File: src/rtl/mem_pkg.sv
// Shared types for the memory responder: address-map regions and loader states.
package mem_pkg;

  localparam logic [1:0] REG_RAM = 2'b00;
  localparam logic [1:0] REG_LED = 2'b01;
  localparam logic [1:0] REG_SW  = 2'b10;

  typedef enum logic [1:0] {
    RGN_RAM  = 2'b00,
    RGN_LED  = 2'b01,
    RGN_SW   = 2'b10,
    RGN_NONE = 2'b11
  } mem_region_t;

  typedef enum logic [1:0] {
    LD_IDLE    = 2'b00,
    LD_LOAD    = 2'b01,
    LD_RELEASE = 2'b10
  } ld_state_t;

  function automatic mem_region_t decode_region(input logic [1:0] sel);
    case (sel)
      REG_RAM: return RGN_RAM;
      REG_LED: return RGN_LED;
      REG_SW:  return RGN_SW;
      default: return RGN_NONE;
    endcase
  endfunction

endpackage

File: src/rtl/mem_responder_if.sv
// Processor-side bus between the multicycle CPU and the memory responder.
interface mem_responder_if #(parameter int DATA_W = 9);
  logic [DATA_W-1:0] bus;
  logic              addr_in;
  logic              dout_in;
  logic              w_d;
  logic [DATA_W-1:0] din;

  modport master (output bus, addr_in, dout_in, w_d, input din);
  modport slave  (input bus, addr_in, dout_in, w_d, output din);
endinterface

File: src/rtl/d_ff.sv
// Enabled register with asynchronous active-low clear.
module d_ff #(parameter int W = 9) (
  input  logic         clk,
  input  logic         rst,
  input  logic         en,
  input  logic [W-1:0] d,
  output logic [W-1:0] q
);
  // hold unless enabled
  always_ff @(posedge clk or negedge rst) begin
    if (!rst) q <= {W{1'b0}};
    else if (en) q <= d;
  end
endmodule

File: src/rtl/mem_responder_sync_ram.sv
// Synchronous RAM, read-before-write, whose output register also carries non-RAM read data.
module sync_ram #(
  parameter int DATA_W = 9,
  parameter int RAM_AW = 7
) (
  input  logic              clk,
  input  logic              rst,
  input  logic              we,
  input  logic [RAM_AW-1:0] waddr,
  input  logic [DATA_W-1:0] wdata,
  input  logic [RAM_AW-1:0] raddr,
  input  logic              rd_mem,
  input  logic [DATA_W-1:0] alt,
  output logic [DATA_W-1:0] q
);
  logic [DATA_W-1:0] mem_r [0:(1<<RAM_AW)-1];

  // storage array, deliberately not reset
  always_ff @(posedge clk) begin
    if (we) mem_r[waddr] <= wdata;
  end

  // read register sees the pre-write word on a colliding edge
  always_ff @(posedge clk or negedge rst) begin
    if (!rst) q <= {DATA_W{1'b0}};
    else      q <= rd_mem ? mem_r[raddr] : alt;
  end
endmodule

File: src/rtl/mem_responder.sv
// Memory-side responder: ADDR/DOUT registers, address decode, LED/switch ports, program loader.
module mem_responder
  import mem_pkg::*;
#(
  parameter int DATA_W = 9,
  parameter int RAM_AW = 7
) (
  input  logic              clk,
  input  logic              rst,
  mem_responder_if.slave    cpu,
  input  logic [DATA_W-1:0] sw,
  output logic [DATA_W-1:0] led,
  input  logic              ld_start,
  input  logic              ld_valid,
  input  logic [DATA_W-1:0] ld_data,
  input  logic              ld_last,
  output logic              ld_ready,
  output logic              cpu_hold,
  output logic              ld_ovf
);
  logic [DATA_W-1:0] addr_q;
  logic [DATA_W-1:0] dout_q;
  logic [DATA_W-1:0] sw_meta_r;
  logic [DATA_W-1:0] sw_sync_r;
  logic [RAM_AW-1:0] ld_ptr_r;
  ld_state_t         ld_state_r;
  mem_region_t       region_s;
  logic              ram_we_s;
  logic [RAM_AW-1:0] ram_waddr_s;
  logic [DATA_W-1:0] ram_wdata_s;
  logic              led_we_s;
  logic [DATA_W-1:0] rd_alt_s;
  logic              rd_mem_s;

  d_ff #(.W(DATA_W)) u_addr (.clk(clk), .rst(rst), .en(cpu.addr_in), .d(cpu.bus), .q(addr_q));
  d_ff #(.W(DATA_W)) u_dout (.clk(clk), .rst(rst), .en(cpu.dout_in), .d(cpu.bus), .q(dout_q));
  d_ff #(.W(DATA_W)) u_led  (.clk(clk), .rst(rst), .en(led_we_s),    .d(dout_q),  .q(led));

  assign region_s = decode_region(addr_q[RAM_AW+1:RAM_AW]);
  assign rd_mem_s = (region_s == RGN_RAM);

  // two-flop synchronizer for the switch inputs
  always_ff @(posedge clk or negedge rst) begin
    if (!rst) begin
      sw_meta_r <= {DATA_W{1'b0}};
      sw_sync_r <= {DATA_W{1'b0}};
    end else begin
      sw_meta_r <= sw;
      sw_sync_r <= sw_meta_r;
    end
  end

  // write-port arbitration: the loader owns the RAM outside IDLE and w_d is dropped
  always_comb begin
    ram_we_s    = 1'b0;
    ram_waddr_s = addr_q[RAM_AW-1:0];
    ram_wdata_s = dout_q;
    led_we_s    = 1'b0;
    if (ld_state_r == LD_LOAD) begin
      ram_we_s    = ld_valid;
      ram_waddr_s = ld_ptr_r;
      ram_wdata_s = ld_data;
    end else if (ld_state_r == LD_IDLE) begin
      ram_we_s = cpu.w_d && (region_s == RGN_RAM);
      led_we_s = cpu.w_d && (region_s == RGN_LED);
    end else begin
      ram_we_s = 1'b0;
      led_we_s = 1'b0;
    end
  end

  // non-RAM read data
  always_comb begin
    rd_alt_s = {DATA_W{1'b0}};
    case (region_s)
      RGN_LED: rd_alt_s = led;
      RGN_SW:  rd_alt_s = sw_sync_r;
      default: rd_alt_s = {DATA_W{1'b0}};
    endcase
  end

  sync_ram #(.DATA_W(DATA_W), .RAM_AW(RAM_AW)) u_ram (
    .clk(clk), .rst(rst), .we(ram_we_s), .waddr(ram_waddr_s), .wdata(ram_wdata_s),
    .raddr(addr_q[RAM_AW-1:0]), .rd_mem(rd_mem_s), .alt(rd_alt_s), .q(cpu.din)
  );

  // program-loader FSM with registered handshake outputs
  always_ff @(posedge clk or negedge rst) begin
    if (!rst) begin
      ld_state_r <= LD_IDLE;
      ld_ptr_r   <= {RAM_AW{1'b0}};
      ld_ready   <= 1'b0;
      cpu_hold   <= 1'b0;
      ld_ovf     <= 1'b0;
    end else begin
      case (ld_state_r)
        LD_IDLE: begin
          if (ld_start) begin
            ld_state_r <= LD_LOAD;
            ld_ptr_r   <= {RAM_AW{1'b0}};
            ld_ovf     <= 1'b0;
            ld_ready   <= 1'b1;
            cpu_hold   <= 1'b1;
          end
        end
        LD_LOAD: begin
          if (ld_valid) begin
            ld_ptr_r <= ld_ptr_r + 1'b1;
            if (ld_ptr_r == {RAM_AW{1'b1}}) ld_ovf <= 1'b1;
            if (ld_last) begin
              ld_state_r <= LD_RELEASE;
              ld_ready   <= 1'b0;
            end
          end
        end
        LD_RELEASE: begin
          ld_state_r <= LD_IDLE;
          cpu_hold   <= 1'b0;
        end
        default: begin
          ld_state_r <= LD_IDLE;
          ld_ready   <= 1'b0;
          cpu_hold   <= 1'b0;
        end
      endcase
    end
  end
endmodule

File: src/flat_wrapper.sv
// flat-port wrapper written by rule: the top's interface ports become plain ports
module mem_responder_flat import mem_pkg::*;
#(
  parameter int DATA_W = 9,
  parameter int RAM_AW = 7
)
  (clk, rst, sw, led, ld_start, ld_valid, ld_data, ld_last, ld_ready, cpu_hold, ld_ovf, cpu_bus, cpu_addr_in, cpu_dout_in, cpu_w_d, cpu_din);
  mem_responder_if #(.DATA_W(DATA_W)) cpu_i ();
  input  logic clk;
  input  logic rst;
  input  logic [DATA_W-1:0] sw;
  output logic [DATA_W-1:0] led;
  input  logic ld_start;
  input  logic ld_valid;
  input  logic [DATA_W-1:0] ld_data;
  input  logic ld_last;
  output logic ld_ready;
  output logic cpu_hold;
  output logic ld_ovf;
  input wire logic [$bits(cpu_i.bus)-1:0] cpu_bus;
  input wire logic [$bits(cpu_i.addr_in)-1:0] cpu_addr_in;
  input wire logic [$bits(cpu_i.dout_in)-1:0] cpu_dout_in;
  input wire logic [$bits(cpu_i.w_d)-1:0] cpu_w_d;
  output wire logic [$bits(cpu_i.din)-1:0] cpu_din;
  assign cpu_i.bus = cpu_bus;
  assign cpu_i.addr_in = cpu_addr_in;
  assign cpu_i.dout_in = cpu_dout_in;
  assign cpu_i.w_d = cpu_w_d;
  assign cpu_din = cpu_i.din;
  mem_responder #(.DATA_W(DATA_W), .RAM_AW(RAM_AW)) u_core (.clk(clk), .rst(rst), .cpu(cpu_i), .sw(sw), .led(led), .ld_start(ld_start), .ld_valid(ld_valid), .ld_data(ld_data), .ld_last(ld_last), .ld_ready(ld_ready), .cpu_hold(cpu_hold), .ld_ovf(ld_ovf));
endmodule
File: config.mk
export PLATFORM = ihp-sg13g2
export DESIGN_NAME = mem_responder_flat
export DESIGN_NICKNAME = d
export VERILOG_FILES = /design/src/rtl/mem_pkg.sv /design/src/rtl/mem_responder_if.sv /design/src/rtl/d_ff.sv /design/src/rtl/mem_responder_sync_ram.sv /design/src/rtl/mem_responder.sv /design/src/flat_wrapper.sv
export SDC_FILE = /design/constraint.sdc
export NUM_CORES = 1
export LEC_CHECK = 0
export BUFFER_PORTS_ARGS = -buffer_cell sg13g2_buf_2
export CAP_MARGIN = 20
export CORE_UTILIZATION = 62
export CTS_CLUSTER_SIZE = 5
export DETAILED_ROUTE_END_ITERATION = 16
export PLACE_DENSITY = 0.87
export SLEW_MARGIN = 20
export SYNTH_ARGS = -nofsm -noshare
export SYNTH_HDL_FRONTEND = slang
export SYNTH_SLANG_ARGS = --single-unit
File: constraint.sdc
create_clock -name clk -period 1.62 [get_ports clk]
set_input_delay 0.162 -clock clk [delete_from_list [all_inputs] [get_ports clk]]
set_output_delay 0.162 -clock clk [all_outputs]
set_load 0.01 [all_outputs]
==> out/metrics.csv, run 1 <==
metric,value,unit
outcome,finished with violations,
failing checks,"fanout limit, setup timing",
vias in the first global route,46000,
Well Taps,0,
most frequent cells in the layout,"1243 x mux2_1, 1212 x dfrbpq_1, 1152 x tiehi, 397 x buf_16, 342 x buf_1",
syn avg cell area,27.3,um^2
Metal3 WL post-DR,132000,um
first-pass GRT wire length,463000,um
initial antenna violation count,1,
largest net degree at the start of global routing,17,
worst slew pin tran,501,ps
"most common cell after layout, fill and taps aside",mux2_1,
full die area,0.202,mm^2
Max Slew Vio Count,0,
Power Density,795,mW/mm^2
row count,109,
DRC,0,
HP Start,u_core.sw_meta_r[7]$_DFF_PN0_,
GRT Util Overall,21.0,%
critical path peak fanout,6,
Die H,449,um
Clock Skew,20.1,ps
max-cap violations,0,
Num CTS Buffers,325,
R2R Path Start,u_core.u_addr.q[0]$_DFFE_PN0P_,
# IOs,56,
Sw Ratio,23.3,%
layout filler cell count,3628,
synthesized area,0.106,mm^2
Final Util,82.4,%
post-synthesis sequential area ratio,56.1,%
Initial Util,62.4,%
Core Area,0.170,mm^2
Worst EP required,1930,ps
GP Congestion,0.571,
Skew-Pair Late Insertion Delay,440,ps
min Tclk post-route,2160,ps
net switching power,26.0,mW
"Hold Vio Cnt, Final",0,
post-route cell area,0.141,mm^2
critical path class,reg2reg,
highest metal used,Metal5,
setup ws final,-535,ps
Logic pwr share,15.6,%
overall power,112,mW
Setup WS pre-CTS,-329,ps
clk buf depth,4,
"Top FF cell, synth",dfrbpq_1,
Seq cells post-synth,1218,
Syn Inst Count,3893,
Reg power frac,45.0,%
share of cells above drive strength 1,21.2,%
final setup violation count,1169,
Critical Path Sink Type,flop,
max-fanout violation count,1,
starting DRC count in detailed routing,8471,
area grow syn2layout,32.1,%
# diodes,0,
post-detail-place hpwl,169000,um
Metal4 WL,85700,um
total gr overflow,0,
clock sinks,1218,
via count,51200,
P_leak,3640,nW
Synth cell types,38,
final period utilization,133,%
hold slack,202,ps
final net count,6052,
CTS tree,done,
Metal2 wire length,159000,um
First-pass DRT Iterations,6,
die width,449,um
RSZ-0062 raised after global routing,true,
Hold Crit Class,reg2reg,
Antenna Nets Post-Route,0,
crit path DAT,2460,ps
clock-pin slew on the worst setup and hold paths,30,ps
H-tree depth,6,
DP Area,0.121,mm^2
Clk pwr share,39.4,%
vias per cell,8.50,
Max IR drop VDD,17700,uV
Crit. Startpoint,u_core.u_addr.q[0]$_DFFE_PN0P_,
Routed WL,381000,um
YS warnings,1,
internal power,85.7,mW
Relative slew margins,80.0,%
Achievable Freq,464,MHz
Setup crit start kind,flop,
port buffer count,55,
Routed WL per cell,63.2,um
Clock Tree Root,buf_16,
==> final cells by class <==
class                      count  area [um^2]  area share [%]
clock buffer                 337        15300            10.9
timing repair buffer        1095        16800            12.0
clock inverter                 1         7.26         0.00516
tie                         1152         8360            5.95
inverter                      21          123          0.0878
multi-input combinational   2204        40200            28.6
sequential                  1218        59700            42.5
==> what timing repair did <==
| action | in CTS | in global routing |
|---|---|---|
| resized for setup | 280 | 102 |
| pin swaps | 55 | 43 |
| endpoints found under the setup margin | 1157 | 1163 |
| endpoints found under the hold margin | 34 | 15 |
| setup buffers | 80 | 61 |
| hold buffers | 24 | 10 |
==> through the flow <==
step	TNS, ps	std cells
global placement	-49480	5522
detailed placement	-80560	5523
floorplan	0	5044
CTS	-7120	5959
global route	-290400	6028
finish	-268230	6028
==> power groups by stage <==
stage | Combinational [mW] | Clock (mW) | Sequential (mW)
floorplan | 8.83 | 0 | 48.6
global placement | 13.0 | 0 | 49.1
detailed placement | 13.3 | 0 | 49.3
CTS | 14.9 | 42.2 | 49.4
global route | 17.5 | 44.6 | 50.3
finish | 17.4 | 44.1 | 50.2
==> final timing paths <==
| path | to | slack [ps] | depth (start not counted) |
|---|---|---|---|
| max reg2reg | u_core.u_ram.q[2]$_DFF_PN0_ | -540 | 13 |
| max | u_core.u_ram.q[2]$_DFF_PN0_ | -540 | 13 |
| min | u_core.sw_sync_r[7]$_DFF_PN0_ | 200 | 0 |
| min in group asynchronous | u_core.u_led.q[3]$_DFFE_PN0P_ | 390 | 2 |
| min reg2reg | u_core.sw_sync_r[7]$_DFF_PN0_ | 200 | 0 |
| max in group asynchronous | u_core.u_addr.q[2]$_DFFE_PN0P_ | 570 | 4 |
==> logic make-up after synthesis <==
| kind of cell | count (synthesis) | synth area share, % |
|---|---|---|
| multiplexers | 1537 | 31.3 |
| other | 1 | 0.00682 |
| AND/OR/NAND/NOR | 473 | 4.15 |
| flip-flops | 1218 | 56.1 |
| AO/OA/AOI/OAI | 194 | 1.92 |
| buffers and inverters | 470 | 6.51 |
==> cell usage after synthesis, types with 51 or more instances <==
cell	count	area, um^2
buf_1	77	559
buf_2	109	989
buf_4	119	1730
buf_8	138	3260
dfrbpq_1	1218	59700
mux2_1	1262	22900
mux4_1	274	10400
nand2_1	81	588
nand2_2	51	555
nand2b_1	66	599
nor2_1	67	486
o21ai_1	87	789
==> worst max-delay path, stage by stage (launching register included) <==
cell and delay (ps):
dfrbpq_2 200, buf_8 80, buf_1 100, buf_8 90, buf_16 70, buf_16 80, buf_8 80, nor2b_2 170
buf_1 120, a22oi_1 130, buf_4 150, a221oi_1 370, nor4_2 150, or4_1 230
==> layer usage <==
metal / vias up / track usage [%]
Metal2: 25000 / 51.5
Metal4: 603 / 8.38
Metal5: - / 0.403
Metal1: 18600 / -
Metal3: 7012 / 26.9
==> registers in the layout, summed over array words and instances (netlist names) <==
name                cells
u_core.ld_ptr_r         7
u_core.u_addr.q         9
u_core.sw_sync_r        9
u_core.u_led.q          9
u_core.ld_ready         1
u_core.u_dout.q         9
u_core.u_ram.mem_r   1152
u_core.ld_state_r       2
u_core.ld_ovf           1
u_core.sw_meta_r        9
u_core.u_ram.q          9
u_core.cpu_hold         1
No activity file was read; power rests on OpenSTA's default activity.
==> inputs of run 2 (changes only) <==
Settings changed: ABC_AREA set to 1, CELL_PAD_IN_SITES_DETAIL_PLACEMENT set to 0, CELL_PAD_IN_SITES_GLOBAL_PLACEMENT set to 2, CORE_UTILIZATION 62 to 43.
==> run 2 against run 1 <==
The run still ends with fanout limit, setup timing unresolved; clock skew decreased by 4.2 ps; die area up 51%; combinational power is 36% higher; critical path type unchanged; core utilization decreased by 26 points; synthesized cell count is 82% higher; clock-buffer cell count is the same; area after synthesis grew 8.3%.
==> out/metrics.csv, run 2 <==
metric,value,unit
outcome,finished with violations,
failing checks,"fanout limit, setup timing",
vias per cell,5.69,
Clock Tree Root,buf_16,
Routed WL,271000,um
crit path cell chain,buf_16 > buf_8 > buf_1 > buf_1 > a21oi_1 > nand2_1 > nand3_1 > nand3_1 > nand2_1 > buf_4 > nand2_1 > nand3_1 > nand2_1 > nand2_1 > nand3_1 > nand2_1,
YS warnings,1,
synthesized area,0.115,mm^2
Skew-Pair Late Insertion Delay,440,ps
CTS tree,done,
critical path peak fanout,8,
via count,53800,
DRC,0,
cell mode on critical path,nand2_1,
number of flip-flops under the largest register name,1152,
layout filler cell count,14200,
Power Density,823,mW/mm^2
post-synthesis sequential area ratio,51.8,%
initial antenna violation count,1,
"Hold Vio Cnt, Final",0,
GRT Util Overall,11.2,%
row count,136,
starting DRC count in detailed routing,3444,
Relative slew margins,86.7,%
net switching power,28.2,mW
post-detail-place hpwl,205000,um
crit path DAT,2210,ps
H-tree depth,6,
hold slack,136,ps
largest net degree at the start of global routing,17,
Max IR drop VDD,57000,uV
Routed WL per cell,28.7,um
synth cell count leaders,"1845 x nand2_1, 1263 x o21ai_1, 1218 x dfrbpq_1",
min Tclk post-route,1900,ps
Critical Path Sink Type,flop,
# IOs,56,
"most common cell after layout, fill and taps aside",nand2_1,
"Top FF cell, synth",dfrbpq_1,
Synth area leaders,"dfrbpq_1 52%, nand2_1 12%, o21ai_1 9.9%, nand3_1 5.7%, nand2b_1 3.6%",
max-fanout violation count,1,
internal power,94.7,mW
first-pass GRT wire length,399000,um
clock-pin slew on the worst setup and hold paths,20,ps
die width,553,um
final period utilization,117,%
RSZ-0062 raised after global routing,true,
Worst path slowest cell,nand3_1,
clock sinks,1218,
syn avg cell area,16.3,um^2
Synth cell types,28,
Worst Path Buf+Inv,5,
post-synth top area share,51.8,%
share of cells above drive strength 1,17.0,%
GP Congestion,0.479,
area grow syn2layout,29.6,%
Antenna Nets Post-Route,0,
worst slew pin tran,333,ps
DP Area,0.130,mm^2
largest area contributor in the netlist,dfrbpq_1,
most frequent cells in the layout,"1795 x nand2_1, 1263 x o21ai_1, 1212 x dfrbpq_1, 1152 x tiehi, 722 x nand3_1",
max-cap violations,0,
CP max stage delay,280,ps
Clk pwr share,34.3,%
setup ws final,-276,ps
Logic pwr share,19.2,%
Hold Crit Class,in2reg,
Die H,553,um
Max Slew Vio Count,0,
Top delay family on crit path,simple AND/OR/NAND/NOR gates,
Worst EP required,1930,ps
critical path class,reg2reg,
port buffer count,55,
Well Taps,0,
post-route cell area,0.149,mm^2
Core Area,0.266,mm^2
final net count,9481,
Metal2 wire length,141000,um
Metal3 WL post-DR,119000,um
Num CTS Buffers,325,
full die area,0.305,mm^2
Clock Skew,15.9,ps
Initial Util,43.4,%
First-pass DRT Iterations,5,
Setup crit start kind,flop,
final setup violation count,209,
Achievable Freq,527,MHz
Syn Inst Count,7087,
# diodes,0,
vias in the first global route,53900,
Metal4 WL,11400,um
P_leak,8440,nW
clk buf depth,4,
total gr overflow,0,
Seq cells post-synth,1218,
Setup WS pre-CTS,-503,ps
Sw Ratio,23.0,%
Reg power frac,46.5,%
most frequent cell after synthesis,nand2_1,
most flop-heavy register,u_core.u_ram.mem_r,
-- run 2: worst paths after layout --
path / startpoint / to / slack (ps) / cells after the start
max: u_core.u_addr.q[2]$_DFFE_PN0P_ / u_core.u_ram.q[8]$_DFF_PN0_ / -280 / 16
min: cpu_bus[2] / u_core.u_addr.q[2]$_DFFE_PN0P_ / 140 / 3
max reg2reg: u_core.u_addr.q[2]$_DFFE_PN0P_ / u_core.u_ram.q[8]$_DFF_PN0_ / -280 / 16
min reg2reg: u_core.sw_meta_r[4]$_DFF_PN0_ / u_core.sw_sync_r[4]$_DFF_PN0_ / 190 / 0
max in group asynchronous: rst / u_core.sw_meta_r[3]$_DFF_PN0_ / 770 / 4
min in group asynchronous: rst / u_core.ld_state_r[0]$_DFFE_PN0P_ / 350 / 2
-- run 2: metrics by stage --
| stage | util (%) | total power [mW] | TNS [ps] | cells |
|---|---|---|---|---|
| finish | 56.2 | 123 | -6850 | 9457 |
| CTS | 55.4 | 122 | -18320 | 9393 |
| global placement | 48.8 | 79.2 | -198550 | 8991 |
| detailed placement | 48.8 | 79.7 | -210000 | 8993 |
| global route | 56.2 | 127 | -95830 | 9457 |
| floorplan | - | 69.3 | 0 | 8238 |
-- run 2: timing repair --
action / CTS / global route
hold buffers: 31 / 0
setup buffers: 36 / 66
hold endpoints to repair: 38 / 0
setup endpoints to repair: 1161 / 1148
pin swaps: 92 / 105
gates resized for setup: 186 / 192
-- run 2: cell type report --
type	instances	area (um^2)	area share (%)
clock inverters	1	7.26	0.00486
clock buffers	337	15300	10.2
inverters	214	1240	0.829
flip-flops and latches	1218	59700	40.0
multi-input cells	4957	42200	28.3
tie cells	1152	8360	5.60
repair buffers	1578	22500	15.1
-- run 2: tightest hold or removal path, stage by stage --
cell,delay [ps]
buf_2,80
nand2_1,80
o21ai_1,160
-- run 2: power by group through the flow --
stage	registers, mW	clock network [mW]	logic, mW
floorplan	56.2	0	13.1
CTS	57.1	42.2	23.0
detailed placement	57.4	0	22.3
finish	57.1	42.1	23.6
global route	57.8	43.6	26.0
global placement	57.2	0	22.0
-- run 2: per-layer routing --
layer	share of wire (%)	global-route usage, %	up-vias
Metal1	-	-	27800
Metal2	52	26.9	24800
Metal3	44	18.2	1203
Metal4	4.2	0.501	21
Metal5	0.058	0	-
-- run 2: cells by family (layout without fill, tap and decap cells) --
family          after synthesis  count (layout)  share of synthesized area (%)
simple gates               3486            3486                           24.7
flops                      1218            1218                           51.8
buf+inv                     911            2130                           11.8
other cells                   1            1152                        0.00630
compound gates             1471            1471                           11.6
